### config.mk
export PLATFORM = asap7
export DESIGN_NAME = ahb_sub_mux
export DESIGN_NICKNAME = d
export VERILOG_FILES = /design/src/rtl/ahb_pkg.sv /design/src/rtl/ahb_default_sub.sv /design/src/rtl/ahb_sub_mux.sv
export SDC_FILE = /design/constraint.sdc
export NUM_CORES = 1
export LEC_CHECK = 0
export BUFFER_PORTS_ARGS = -buffer_cell BUFx2_ASAP7_75t_R
export CORE_MARGIN = 0.75
export CORE_UTILIZATION = 18
export CORNER = TC
export DETAILED_ROUTE_END_ITERATION = 10
export PLACE_DENSITY = 0.85
export RECOVER_POWER = 50
export SLEW_MARGIN = 20
export SYNTH_ARGS = -nofsm -noshare
export SYNTH_HDL_FRONTEND = slang
export SYNTH_SLANG_ARGS = --single-unit
### constraint.sdc
# times in ps, capacitances in fF
create_clock -name clk -period 490 [get_ports clk]
set_input_delay 147 -clock clk [delete_from_list [all_inputs] [get_ports clk]]
set_output_delay 147 -clock clk [all_outputs]
set_load 1 [all_outputs]
### src/rtl/ahb_pkg.sv
// Shared AHB encodings and default-subordinate state constants
// for the single-manager decoder/mux fabric slice.
package ahb_pkg;

  typedef enum logic [1:0] {
    TR_IDLE   = 2'd0,
    TR_BUSY   = 2'd1,
    TR_NONSEQ = 2'd2,
    TR_SEQ    = 2'd3
  } trans_t;

  typedef enum logic [1:0] {
    RS_OKAY  = 2'd0,
    RS_ERROR = 2'd1
  } resp_t;

  typedef enum logic [1:0] {
    DS_IDLE = 2'd0,
    DS_ERR1 = 2'd1,
    DS_ERR2 = 2'd2
  } def_state_t;

  localparam logic [1:0] AHB_TRANS_IDLE   = 2'd0;
  localparam logic [1:0] AHB_TRANS_BUSY   = 2'd1;
  localparam logic [1:0] AHB_TRANS_NONSEQ = 2'd2;
  localparam logic [1:0] AHB_TRANS_SEQ    = 2'd3;

  localparam logic [1:0] AHB_RESP_OKAY  = 2'd0;
  localparam logic [1:0] AHB_RESP_ERROR = 2'd1;

  localparam logic [1:0] DEF_IDLE = 2'd0;
  localparam logic [1:0] DEF_ERR1 = 2'd1;
  localparam logic [1:0] DEF_ERR2 = 2'd2;

  function automatic logic ahb_active(input logic [1:0] tr);
    return (tr == AHB_TRANS_NONSEQ) || (tr == AHB_TRANS_SEQ);
  endfunction

endpackage

### src/rtl/ahb_default_sub.sv
// Built-in default subordinate: two-cycle ERROR response for
// active transfers that decode to no mapped region.
module ahb_default_sub
  import ahb_pkg::*;
(
  input  logic       clk,
  input  logic       nReset,
  input  logic       ready,
  input  logic       active,
  input  logic       hit,
  output logic       defReady,
  output logic [1:0] defResp
);

  logic [1:0] state_q, state_d;
  logic       take;

  assign take = ready & active & ~hit;

  always_comb begin
    state_d = state_q;
    unique case (state_q)
      DEF_IDLE: state_d = take ? DEF_ERR1 : DEF_IDLE;
      DEF_ERR1: state_d = DEF_ERR2;
      DEF_ERR2: state_d = take ? DEF_ERR1 : DEF_IDLE;
      default:  state_d = DEF_IDLE;
    endcase
  end

  always_ff @(posedge clk) begin
    if (!nReset) state_q <= DEF_IDLE;
    else         state_q <= state_d;
  end

  assign defReady = (state_q != DEF_ERR1);
  assign defResp  = (state_q == DEF_IDLE) ? AHB_RESP_OKAY
                                          : AHB_RESP_ERROR;

endmodule

### src/rtl/ahb_sub_mux.sv
// Single-manager AHB decoder and response mux for NumSubs subordinates.
// Optional AHB_SECURE_CHECK_EN blocks non-secure access to secure regions.
module ahb_sub_mux
  import ahb_pkg::*;
#(
  parameter int DataWidth = 32,
  parameter int AddrWidth = 32,
  parameter int NumSubs   = 4,
  parameter logic [NumSubs*AddrWidth-1:0] BaseAddr = '0,
  parameter logic [NumSubs*AddrWidth-1:0] AddrMask = '0
`ifdef AHB_SECURE_CHECK_EN
  ,
  parameter logic [NumSubs-1:0] SecureRegion = '0
`endif
) (
  input  logic                           clk,
  input  logic                           nReset,
  input  logic [AddrWidth-1:0]           addr,
  input  logic [1:0]                     trans,
  input  logic                           nonSec,
  output logic [NumSubs-1:0]             sel,
  output logic                           ready,
  input  logic [NumSubs-1:0]             subReadyOut,
  input  logic [2*NumSubs-1:0]           subResp,
  input  logic [DataWidth*NumSubs-1:0]   subRData,
  input  logic [NumSubs-1:0]             subExOkay,
  output logic [1:0]                     resp,
  output logic [DataWidth-1:0]           rData,
  output logic                           exOkay
);

  logic               active;
  logic [NumSubs-1:0] hit_raw;
  logic [NumSubs-1:0] sel_pri;
  logic [NumSubs:0]   dsel_q, dsel_d;
  logic               def_ready;
  logic [1:0]         def_resp;

  assign active = ahb_active(trans);

  always_comb begin
    hit_raw = '0;
    for (int i = 0; i < NumSubs; i++) begin
      hit_raw[i] =
        ((addr & AddrMask[i*AddrWidth +: AddrWidth])
          == BaseAddr[i*AddrWidth +: AddrWidth]);
    end
  end

  // Walk downward so the lowest hitting index is the last written.
  always_comb begin
    sel_pri = '0;
    for (int i = NumSubs - 1; i >= 0; i--) begin
      if (hit_raw[i]) begin
        sel_pri    = '0;
        sel_pri[i] = 1'b1;
      end
    end
  end

`ifdef AHB_SECURE_CHECK_EN
  logic blocked;
  assign blocked = active & nonSec & (|(sel_pri & SecureRegion));
  assign sel     = blocked ? '0 : sel_pri;
`else
  logic unused_nonsec;
  assign unused_nonsec = nonSec;
  assign sel           = sel_pri;
`endif

  assign dsel_d = ready ? {~(|sel), sel} : dsel_q;

  always_ff @(posedge clk) begin
    if (!nReset) dsel_q <= {1'b1, {NumSubs{1'b0}}};
    else         dsel_q <= dsel_d;
  end

  ahb_default_sub u_def (
    .clk      (clk),
    .nReset   (nReset),
    .ready    (ready),
    .active   (active),
    .hit      (|sel),
    .defReady (def_ready),
    .defResp  (def_resp)
  );

  always_comb begin
    ready  = dsel_q[NumSubs] & def_ready;
    resp   = dsel_q[NumSubs] ? def_resp : AHB_RESP_OKAY;
    rData  = '0;
    exOkay = 1'b0;
    for (int i = 0; i < NumSubs; i++) begin
      if (dsel_q[i]) begin
        ready  = ready | subReadyOut[i];
        resp   = resp | subResp[2*i +: 2];
        rData  = rData | subRData[i*DataWidth +: DataWidth];
        exOkay = exOkay | subExOkay[i];
      end
    end
  end

endmodule
[Word-level counts from Yosys, hierarchy flattened]
Cells that the tools add are included.
Widths: inputs -> output; s select.
Operators by class
  equality and inequality tests: 2
  muxes and demuxes: 7
  bitwise logic cells: 3
  reduce and logical (&&, ||, !) cells: 1
Operators by type and width (count)
  $mux 32: 1
  $mux 2: 3
  $mux 1: 3
  $eq 2x1->1 const B: 1
  $logic_not 2->1: 1
  $ne 2x1->1 const B: 1
  $or 2x2->2: 1
  $and 1x1->1: 1
  $or 1x1->1: 1
Storage, ports and cells
  register bits after elaboration: 4
  input port bits: 181
  output and inout bits: 40

[Longest topological paths before layout]
Gate-level depths: netlist of run 1.
  depth in word-level cells: 5
  mapped depth: 3
  mapped depth without buffers: 2

[Cells and area by module]
From an unflattened synthesis of run 1, not the netlist that was laid out.
Unflattened totals
  cell total of the unflattened synthesis: 64
  area, all modules: 6.896 sq um
By module, submodules not included
  ahb_sub_mux: times used 1, cells each 54, area each 5.511 sq um
  ahb_default_sub: times used 1, cells each 10, area each 1.385 sq um

[Least setup slack after synthesis of run 1]
OpenSTA, ideal clock, no wires.
  path kind: input to output
  from: input subReadyOut[0]
  to: output ready
  arrival time: 165.6 ps
  slack: 177.4 ps
  cell stages on the path: 1
  path buffers: 0
  cells stage by stage: AO21x1
On the way
  cells in the longest elaborated chain, start to end: 2
Ends and longest elaborated chain
  start, declared: RTL line ahb_sub_mux.sv:23  | input logic [NumSubs-1:0] subReadyOut,
  $or 1x1->1: RTL line ahb_sub_mux.sv:95  | ready = ready | subReadyOut[i];
  $mux 1: RTL line ahb_sub_mux.sv:94  | if (dsel_q[i]) begin
  end, declared: RTL line ahb_sub_mux.sv:22  | output logic ready,
No other way between the ends.

[Final worst setup path of run 1]
Same ends and word-level chain as after synthesis.

==> impl_metrics.tcl, run 1 <==
set metrics [dict create \
    setup_violations 0 \
    path_depth 3 \
    cts_made_buffers 3 \
    cts_max_level 1 \
    clk_pin_slew_ps 7 \
    final_antenna_net_count 0 \
    regArea_um2 0.5832 \
    gp_congestion 0.5251 \
    grt_pass1_vias 768 \
    n_fill_cell 185 \
    path_class "input port to output pin" \
    avgRoutedWirePerCell_um 1.349 \
    endpoint_kind "output pin" \
    synthToLayoutAreaGrowth_pct 83.85 \
    synth_cell_types 11 \
    reg2reg_depth 2 \
    die-area_um2 59.52 \
    placed_area_um2 12.57 \
    postSynthAreaPerCell_um2 0.1364 \
    cp-start-kind "input port" \
    finClkSkew_ps 0.6975 \
    via_per_inst 4.253 \
    drt_iter0_drc 0 \
    portBuffers 73 \
    finalPower_uw 36.64 \
    yosys_warnings 1 \
    path_max_fanout 1 \
    drive_above_1_share_pct 92.62 \
    power.leakage_nw 13.66 \
    design_area_um2 12.79 \
    reg2reg_from "dsel_q[0]" \
    cp_num_buf_inv 2 \
    finalHoldViolations 0 \
    netlist_area_um2 6.955 \
    cts_tree "done" \
    grt_pass1_wl_um 336 \
    min_period_ps 349.8 \
    clock.fmax_mhz 2859 \
    rsz0062_at_grt "no" \
    worst-r2r-setup-slack_ps 339 \
    hpwl_um 207.7 \
    pre_cts_ws_ps 140.8 \
    die_y_um 7.715 \
    ir_drop_mv 0.5402 \
    slew_headroom_pct 77.53 \
    cts_resized 0 \
    layout.nets 305 \
    ios 221 \
    slowest_stage "BUFx2" \
    outcome "finished clean" \
    cp-endpoint "ready" \
    drc 0 \
    vias 706 \
    fin_setup_tns_ps 0 \
    cp.arrival_ps 203 \
    top_regs "dsel_q x2" \
    cts_max_path_buffers 2 \
    clk_latency_ps 32 \
    finalCritPeriodShare_pct 71.39 \
    crit_chain "BUFx2, AO21x1, BUFx2" \
    antenna_cells 0 \
    syn_inst 51 \
    top_register "dsel_q" \
    rows 22 \
    max-cap-violations 0 \
    final_core_util_pct 34.97 \
    r2r_end "dsel_q[0]" \
    wirelength_um 224 \
    crit_family "buffers and inverters" \
    clock-sinks 2 \
    critPathLaunch "subReadyOut[0]" \
    ctsRootBufferMaster "BUFx2" \
    cpPeakStageDelay_ps 20 \
    core_um2 36.57 \
    postCtsSetupBuffers 0 \
    cp.required_ps 343 \
    grt.total_usage_pct 4.665 \
    slew_violations 0 \
    multi_input_area_um2 5.001 \
    start_util_pct 19.02 \
    setup_slack_ps 140.2 \
    p_per_area_nw_per_um2 2865 \
    synth_seq_cells 2 \
    fp.dieW_um 7.715 \
    cts-hold-fix-buffers 0 \
    dr.pass1.iters 1 \
    largest_reg_flops 2 \
    grt_max_degree 38 \
    path_common_cell "BUFx2" \
    ys_seq_area_share_pct 8.386 \
    worst_slew_pin_slew_ps 71.91 \
    hp-class "register to register" \
    overflow 0 \
]
-- layout make-up --
class | instances | area share (%)
Inverter | 3 | 1.596
Tap cell | 44 | 10.03
Multi-Input combinational cell | 37 | 39.11
Sequential cell | 2 | 4.561
Clock buffer | 3 | 1.710
Tie cell | 4 | 1.368
Timing Repair Buffer | 73 | 41.62
-- worst min path at each step --
stage | startpoint | end | slack (ps) | cells past startpoint
after floorplan | dsel_q[4] | dsel_q[0] | 66 | 2
final | dsel_q[4] | dsel_q[0] | 67 | 2
after detailed placement | dsel_q[4] | dsel_q[0] | 69 | 2
after global routing | dsel_q[4] | dsel_q[0] | 71 | 2
after global placement | dsel_q[4] | dsel_q[0] | 67 | 2
after CTS | dsel_q[4] | dsel_q[0] | 68 | 2
-- worst register-to-register path: cells and delay by family, from the launching register on --
family,cells,stage delay (ps)
DFF,1,62
buffers and inverters,1,39
AOI/OAI and AO/OA,1,36
-- routing by layer --
metal / up-vias / wire [um] / GRT usage (%)
M4: 30 / 53 / 4.769
M1: 281 / - / -
M6: 0 / 0 / 0
M5: 0 / 24 / 3.534
M2: 296 / 70 / 8.023
M7: - / 0 / 0
M3: 99 / 75 / 7.238
-- power by group --
group	switching, mW	internal (mW)
sequential	0.000267	0.00505
combinational	0.00815	0.0145
clock	0.00256	0.00610
total	0.0110	0.0256
-- synth_stat cells --
library cell,n,area (um2)
AND2x2,5,0.4374
AND2x4,30,4.374
AO21x1,1,0.08748
BUFx12f,3,0.7873
BUFx2,4,0.2916
DFFHQNx1,2,0.5832
INVx1,2,0.08748
INVx6,1,0.1166
OA21x2,1,0.1021
TIEHIx1,1,0.04374
TIELOx1,1,0.04374
-- stage by stage --
step / cells / hold slack (ps)
after floorplan: 53 / 65.92
after global placement: 163 / 67.20
after detailed placement: 163 / 68.55
after CTS: 166 / 68.13
after global routing: 166 / 71.25
final: 166 / 67.39
-- placed cells by master (no fill, tap or decap), drive strengths merged --
master	instances
INV	3
TIEHI	1
OA21	1
AND2	35
AO21	1
DFFHQN	2
TIELO	3
BUF	76
-- cell families (layout without fill, tap and decap cells) --
kind of cell	count (synthesis)	in the layout	synth area share, %
compound gates	2	2	2.725
buf+inv	10	79	18.45
simple gates	35	35	69.18
flops	2	2	8.386
other cells	2	4	1.258
No activity file was read; power rests on OpenSTA's default activity.
==> run 2, diff against run 1 <==
--- a/config.mk
+++ b/config.mk
@@ -5,12 +5,13 @@
 export SDC_FILE = /design/constraint.sdc
 export NUM_CORES = 1
 export LEC_CHECK = 0
+export ABC_AREA = 1
 export BUFFER_PORTS_ARGS = -buffer_cell BUFx2_ASAP7_75t_R
 export CORE_MARGIN = 0.75
-export CORE_UTILIZATION = 18
+export CORE_UTILIZATION = 17
 export CORNER = TC
 export DETAILED_ROUTE_END_ITERATION = 10
-export PLACE_DENSITY = 0.85
+export PLACE_DENSITY = 0.82
 export RECOVER_POWER = 50
 export SLEW_MARGIN = 20
 export SYNTH_ARGS = -nofsm -noshare
==> constraint.sdc (replaced) <==
# times in ps, capacitances in fF
create_clock -name clk -period 360 [get_ports clk]
set_input_delay 108 -clock clk [delete_from_list [all_inputs] [get_ports clk]]
set_output_delay 108 -clock clk [all_outputs]
set_load 1 [all_outputs]
==> run 2 against run 1 <==
Net effect:
- sequential power up 55%
- area after synthesis down 0.42%
- non-clock buffer count up 2
- hold slack worse by 12 ps
- worst setup slack worse by 96 ps
- die area up 4.4%
- wire length down 14%
- flip-flop and latch count unchanged
- clock power up 77%
- synthesized cell count up 69%
- via count up 14%
- first-iteration DRC count up 8
==> impl_metrics.tcl, run 2 <==
set metrics [dict create \
    outcome "finished clean" \
    setup_violations 0 \
    syn_inst 86 \
    ir_drop_mv 0.8621 \
    yosysTopAreaCellShare_pct 44.21 \
    finClkSkew_ps 2.147 \
    crit_family "flip-flops" \
    cp-start-kind "register" \
    rsz0062_at_grt "no" \
    top_register "dsel_q" \
    largest_reg_flops 2 \
    path_max_fanout 12 \
    postSynthAreaPerCell_um2 0.08053 \
    fp.dieW_um 7.882 \
    yosys.area_share.adder_pct 0 \
    gp_congestion 0.4953 \
    ys_seq_area_share_pct 8.421 \
    grt_pass1_wl_um 313 \
    wirelength_um 192 \
    fin_setup_tns_ps 0 \
    portBuffers 73 \
    max-cap-violations 0 \
    wl_m4_um 45 \
    clock-sinks 2 \
    cpPeakStageDelay_ps 84 \
    synth_comb_area_leader "simple AND/OR/NAND/NOR gates" \
    clock.fmax_mhz 3169 \
    cp.required_ps 252 \
    yosysTopAreaCell "NOR2x1" \
    synth_xor_area_share_pct 0 \
    avgRoutedWirePerCell_um 0.9366 \
    placed_area_um2 12.58 \
    dr.pass1.iters 2 \
    postCtsSetupBuffers 0 \
    final_core_util_pct 32.54 \
    netlist_area_um2 6.926 \
    drive_above_1_share_pct 50.31 \
    yosysMostFrequentCell "INVx1" \
    vias 805 \
    hp-class "register to register" \
    design_area_um2 12.87 \
    setup_slack_ps 44.48 \
    die_y_um 7.882 \
    endpoint_kind "output pin" \
    hpwl_um 180 \
    wl_m3_um 67 \
    final_common_cell "BUFx2" \
    top_regs "dsel_q x2" \
    die-area_um2 62.13 \
    cts_resized 0 \
    pre_cts_ws_ps 79.05 \
    yosys.area_share.simple_pct 44.21 \
    layout.nets 341 \
    slew_headroom_pct 77.69 \
    slew_violations 0 \
    drt_iter0_drc 8 \
    cts_tree "done" \
    grt.total_usage_pct 3.971 \
    synth.area.top_cells "NOR2x1, INVx1, BUFx12f, DFFHQNx1, BUFx2" \
    synth_compound_area_share_pct 3.368 \
    cp_num_buf_inv 2 \
    cp.arrival_ps 208 \
    worst_slew_pin_slew_ps 71.38 \
    via_per_inst 3.927 \
    async_reset_ff_share_pct 0 \
    finalHoldViolations 0 \
    ctsRootBufferMaster "BUFx2" \
    crit_chain "BUFx3, NOR2x1, BUFx2" \
    cts_max_path_buffers 2 \
    synth_commonest_cells "INVx1, NOR2x1, BUFx12f, BUFx2, DFFHQNx1" \
    grt_pass1_vias 884 \
    synth-main-ff-cell "DFFHQNx1" \
    layout_common_cells "BUFx2, INVx1, NOR2x1" \
    finalPower_uw 49.90 \
    antenna_cells 0 \
    synth_seq_cells 2 \
    finalCritPeriodShare_pct 87.65 \
    min_period_ps 315.5 \
    rows 23 \
    path_class "register to output pin" \
    clk_latency_ps 34 \
    ios 221 \
    start_util_pct 17.50 \
    synth_cell_types 9 \
    cts_made_buffers 3 \
    core_um2 39.57 \
    wl_m2_um 54 \
    final_antenna_net_count 0 \
    drc 0 \
    cts_max_level 1 \
    grt_max_degree 17 \
    p_per_area_nw_per_um2 3876 \
    yosys_warnings 1 \
    slowest_stage "DFFHQNx2" \
    clk_pin_slew_ps 8 \
    n_fill_cell 224 \
    power.leakage_nw 9.962 \
    cts-hold-fix-buffers 0 \
    synthToLayoutAreaGrowth_pct 85.88 \
    overflow 0 \
]
==> run 2: cell types whose count changed in the layout (fill, tap and decap cells not counted), sizes merged <==
cell   previous run  this run
AND2             35         0
AO21              1         0
AOI21             0         1
BUF              76        79
INV               3        37
NOR2              0        35
OA21              1         0
OAI21             0         1
==> run 2: worst paths after layout <==
kind | startpoint | endpoint | slack, ps | depth (start not counted)
worst min-delay path | dsel_q[4] | dsel_q[0] | 55 | 1
worst max register to register | dsel_q[0] | dsel_q[0] | 238 | 1
worst max-delay path | dsel_q[0] | rData[9] | 44 | 3
worst min register to register | dsel_q[4] | dsel_q[0] | 55 | 1
==> run 2: cell type report <==
cell class	instances	area (um2)	share of cell area, %
repair buffers	75	5.555	43.15
multi-input cells	37	3.295	25.59
inverters	37	1.618	12.57
well taps	46	1.341	10.42
flip-flops and latches	2	0.5978	4.643
clock buffers	4	0.2916	2.265
tie cells	4	0.1750	1.359
==> run 2: kinds of logic (layout without fill, tap and decap cells) <==
family | after synthesis | count (layout)
buffers and inverters | 45 | 116
flip-flops | 2 | 2
other | 2 | 4
AO/OA/AOI/OAI | 2 | 2
AND/OR/NAND/NOR | 35 | 35
==> run 2: per-stage QoR <==
| stage | std cells | hold WS, ps |
|---|---|---|
| after detailed placement | 201 | 50.82 |
| after global routing | 205 | 59.38 |
| after floorplan | 88 | 52.91 |
| after CTS | 205 | 54.99 |
| final | 205 | 55.25 |
| after global placement | 201 | 50.56 |
==> run 2: power by group <==
part	internal, mW	switching [mW]	total, mW
combinational	0.0144	0.0120	0.0264
sequential	0.00694	0.00129	0.00823
clock	0.0110	0.00427	0.0153
==> run 2: layer usage <==
metal | vias to the layer above | global-route usage, % | share of wire, %
M1 | 354 | - | -
M2 | 325 | 6.712 | 28
M3 | 89 | 7.205 | 35
M4 | 37 | 3.079 | 23
M5 | 0 | 2.806 | 13
M6 | 0 | 0 | 0
M7 | - | 0 | 0
==> run 3, diff against run 2 <==
--- a/config.mk
+++ b/config.mk
@@ -5,15 +5,15 @@
 export SDC_FILE = /design/constraint.sdc
 export NUM_CORES = 1
 export LEC_CHECK = 0
-export ABC_AREA = 1
 export BUFFER_PORTS_ARGS = -buffer_cell BUFx2_ASAP7_75t_R
 export CORE_MARGIN = 0.75
 export CORE_UTILIZATION = 17
 export CORNER = TC
 export DETAILED_ROUTE_END_ITERATION = 10
-export PLACE_DENSITY = 0.82
+export PLACE_DENSITY = 0.81
 export RECOVER_POWER = 50
 export SLEW_MARGIN = 20
 export SYNTH_ARGS = -nofsm -noshare
 export SYNTH_HDL_FRONTEND = slang
 export SYNTH_SLANG_ARGS = --single-unit
+export TNS_END_PERCENT = 30
==> run 3 against run 2 <==
Net effect:
- die area up 0.36%
- sequential share of layout area rose by 0.28 points
- non-clock buffer count down 2
- sequential power decreased by 12%
- final cell count is 18% lower
- global-route usage rose by 0.48 points
- via count shrank 14%
- worst setup slack gained 27 ps
- combinational power grew 3%
- wire length is 12% higher
- fmax grew 9.4%
==> impl_metrics.tcl, run 3 (same netlist as run 1, synthesis figures left out) <==
set metrics [dict create \
    p_per_area_nw_per_um2 3905 \
    overflow 0 \
    drt_iter0_drc 6 \
    layout_common_cells "BUFx2, AND2x2, AND2x4" \
    final_common_cell "BUFx2" \
    slew_violations 0 \
    portBuffers 73 \
    hold_path_depth 2 \
    postCtsSetupBuffers 0 \
    start_util_pct 17.58 \
    worstHoldStart "dsel_q[4]" \
    grt.total_usage_pct 4.447 \
    rsz0062_at_grt "no" \
    n_fill_cell 216 \
    cp.arrival_ps 180 \
    cp-start-kind "register" \
    cts_tree "done" \
    clk_pin_slew_ps 7 \
    ios 221 \
    min_period_ps 288.5 \
    switchingPower_uw 13.59 \
    die-area_um2 62.35 \
    vias 692 \
    clock-sinks 2 \
    grt_pass1_wl_um 328 \
    path_class "register to output pin" \
    cts_made_buffers 3 \
    antenna_cells 0 \
    finClkSkew_ps 0.5889 \
    avgRoutedWirePerCell_um 1.280 \
    wirelength_um 215 \
    finalPower_uw 46.28 \
    drive_above_1_share_pct 92.62 \
    ctsRootBufferMaster "BUFx2" \
    via_per_inst 4.119 \
    synthToLayoutAreaGrowth_pct 70.43 \
    core_um2 39.57 \
    dr.pass1.iters 2 \
    rows 23 \
    switching_share_pct 29.37 \
    die_y_um 7.896 \
    clkPwrFrac_pct 25.5 \
    path_max_fanout 37 \
    max-cap-violations 0 \
    cp.required_ps 252 \
    p_int_uw 32.68 \
    grt_pass1_vias 763 \
    power.leakage_nw 11.92 \
    cts_max_path_buffers 2 \
    final_antenna_net_count 0 \
    slew_headroom_pct 83.32 \
    fin_setup_tns_ps 0 \
    worst-r2r-setup-slack_ps 215 \
    setup_violations 0 \
    seqPwrFrac_pct 15.6 \
    hpwl_um 198.8 \
    grt_max_degree 38 \
    multi_input_area_um2 4.010 \
    comb_power_share_pct 58.9 \
    gp_congestion 0.5086 \
    finalCritPeriodShare_pct 80.13 \
    cts_resized 0 \
    clk_latency_ps 32 \
    top_register "dsel_q" \
    endpoint_kind "output pin" \
    ir_drop_mv 0.6411 \
    regArea_um2 0.5832 \
    hp-class "register to register" \
    largest_reg_flops 2 \
    top_regs "dsel_q x2" \
    worst_slew_pin_slew_ps 53.37 \
    layout.nets 305 \
    outcome "finished clean" \
    clock.fmax_mhz 3467 \
    reg2reg_from "dsel_q[0]" \
    cts_max_level 1 \
    drc 0 \
    reg2reg_depth 2 \
    fp.dieW_um 7.896 \
    cts-hold-fix-buffers 0 \
    finalHoldViolations 0 \
    min_to "dsel_q[0]" \
    r2r_end "dsel_q[0]" \
]
-- run 3: layer usage --
layer | GRT usage, % | up-vias | routed length, um
M1 | - | 281 | -
M2 | 7.364 | 286 | 61
M3 | 8.397 | 85 | 83
M4 | 3.614 | 40 | 44
M5 | 2.709 | 0 | 26
M6 | 0 | 0 | 0
M7 | 0 | - | 0
-- run 3: worst max-delay path, stage by stage (launching register included) --
cell and delay, ps:
DFFHQNx1 63, INVx6 30, AND2x2 31, BUFx2 20
-- run 3: power groups by stage --
stage	clock network [mW]	logic, mW	registers (mW)
finish	0.0118	0.0272	0.00724
detailed placement	0	0.0312	0.00733
global placement	0	0.0309	0.00733
CTS	0.0121	0.0312	0.00724
global route	0.0131	0.0288	0.00725
floorplan	0	0.0199	0.00733
-- run 3: worst max-delay path by stage --
stage                   startpoint   endpoint  slack (ps)  cells past startpoint
detailed placement  subReadyOut[0]      ready          90                      3
global placement    subReadyOut[0]      ready          90                      3
floorplan           subReadyOut[0]      ready         125                      1
finish                   dsel_q[0]  rData[26]          72                      3
global route             dsel_q[0]  rData[15]          63                      3
CTS                      dsel_q[0]  rData[31]          63                      3
-- run 3: stage by stage --
step                hold WS, ps  utilization (%)  instance area, um2  worst slack, ps  instances
floorplan                 65.92                -               7.042            125.4         53
global placement          67.57            31.91               12.63            90.24        165
detailed placement        68.07            31.91               12.63            89.85        165
CTS                       67.43            32.46               12.85            63.30        168
global route              73.05            29.96               11.85            63.28        168
finish                    66.80            29.96               11.85            71.54        168
-- run 3: layout make-up --
| type | count | area share (%) |
|---|---|---|
| repair buffers | 73 | 44.90 |
| multi-input cells | 37 | 33.83 |
| well taps | 46 | 11.32 |
| flip-flops and latches | 2 | 4.920 |
| clock buffers | 3 | 1.845 |
| inverters | 3 | 1.722 |
| tie cells | 4 | 1.476 |
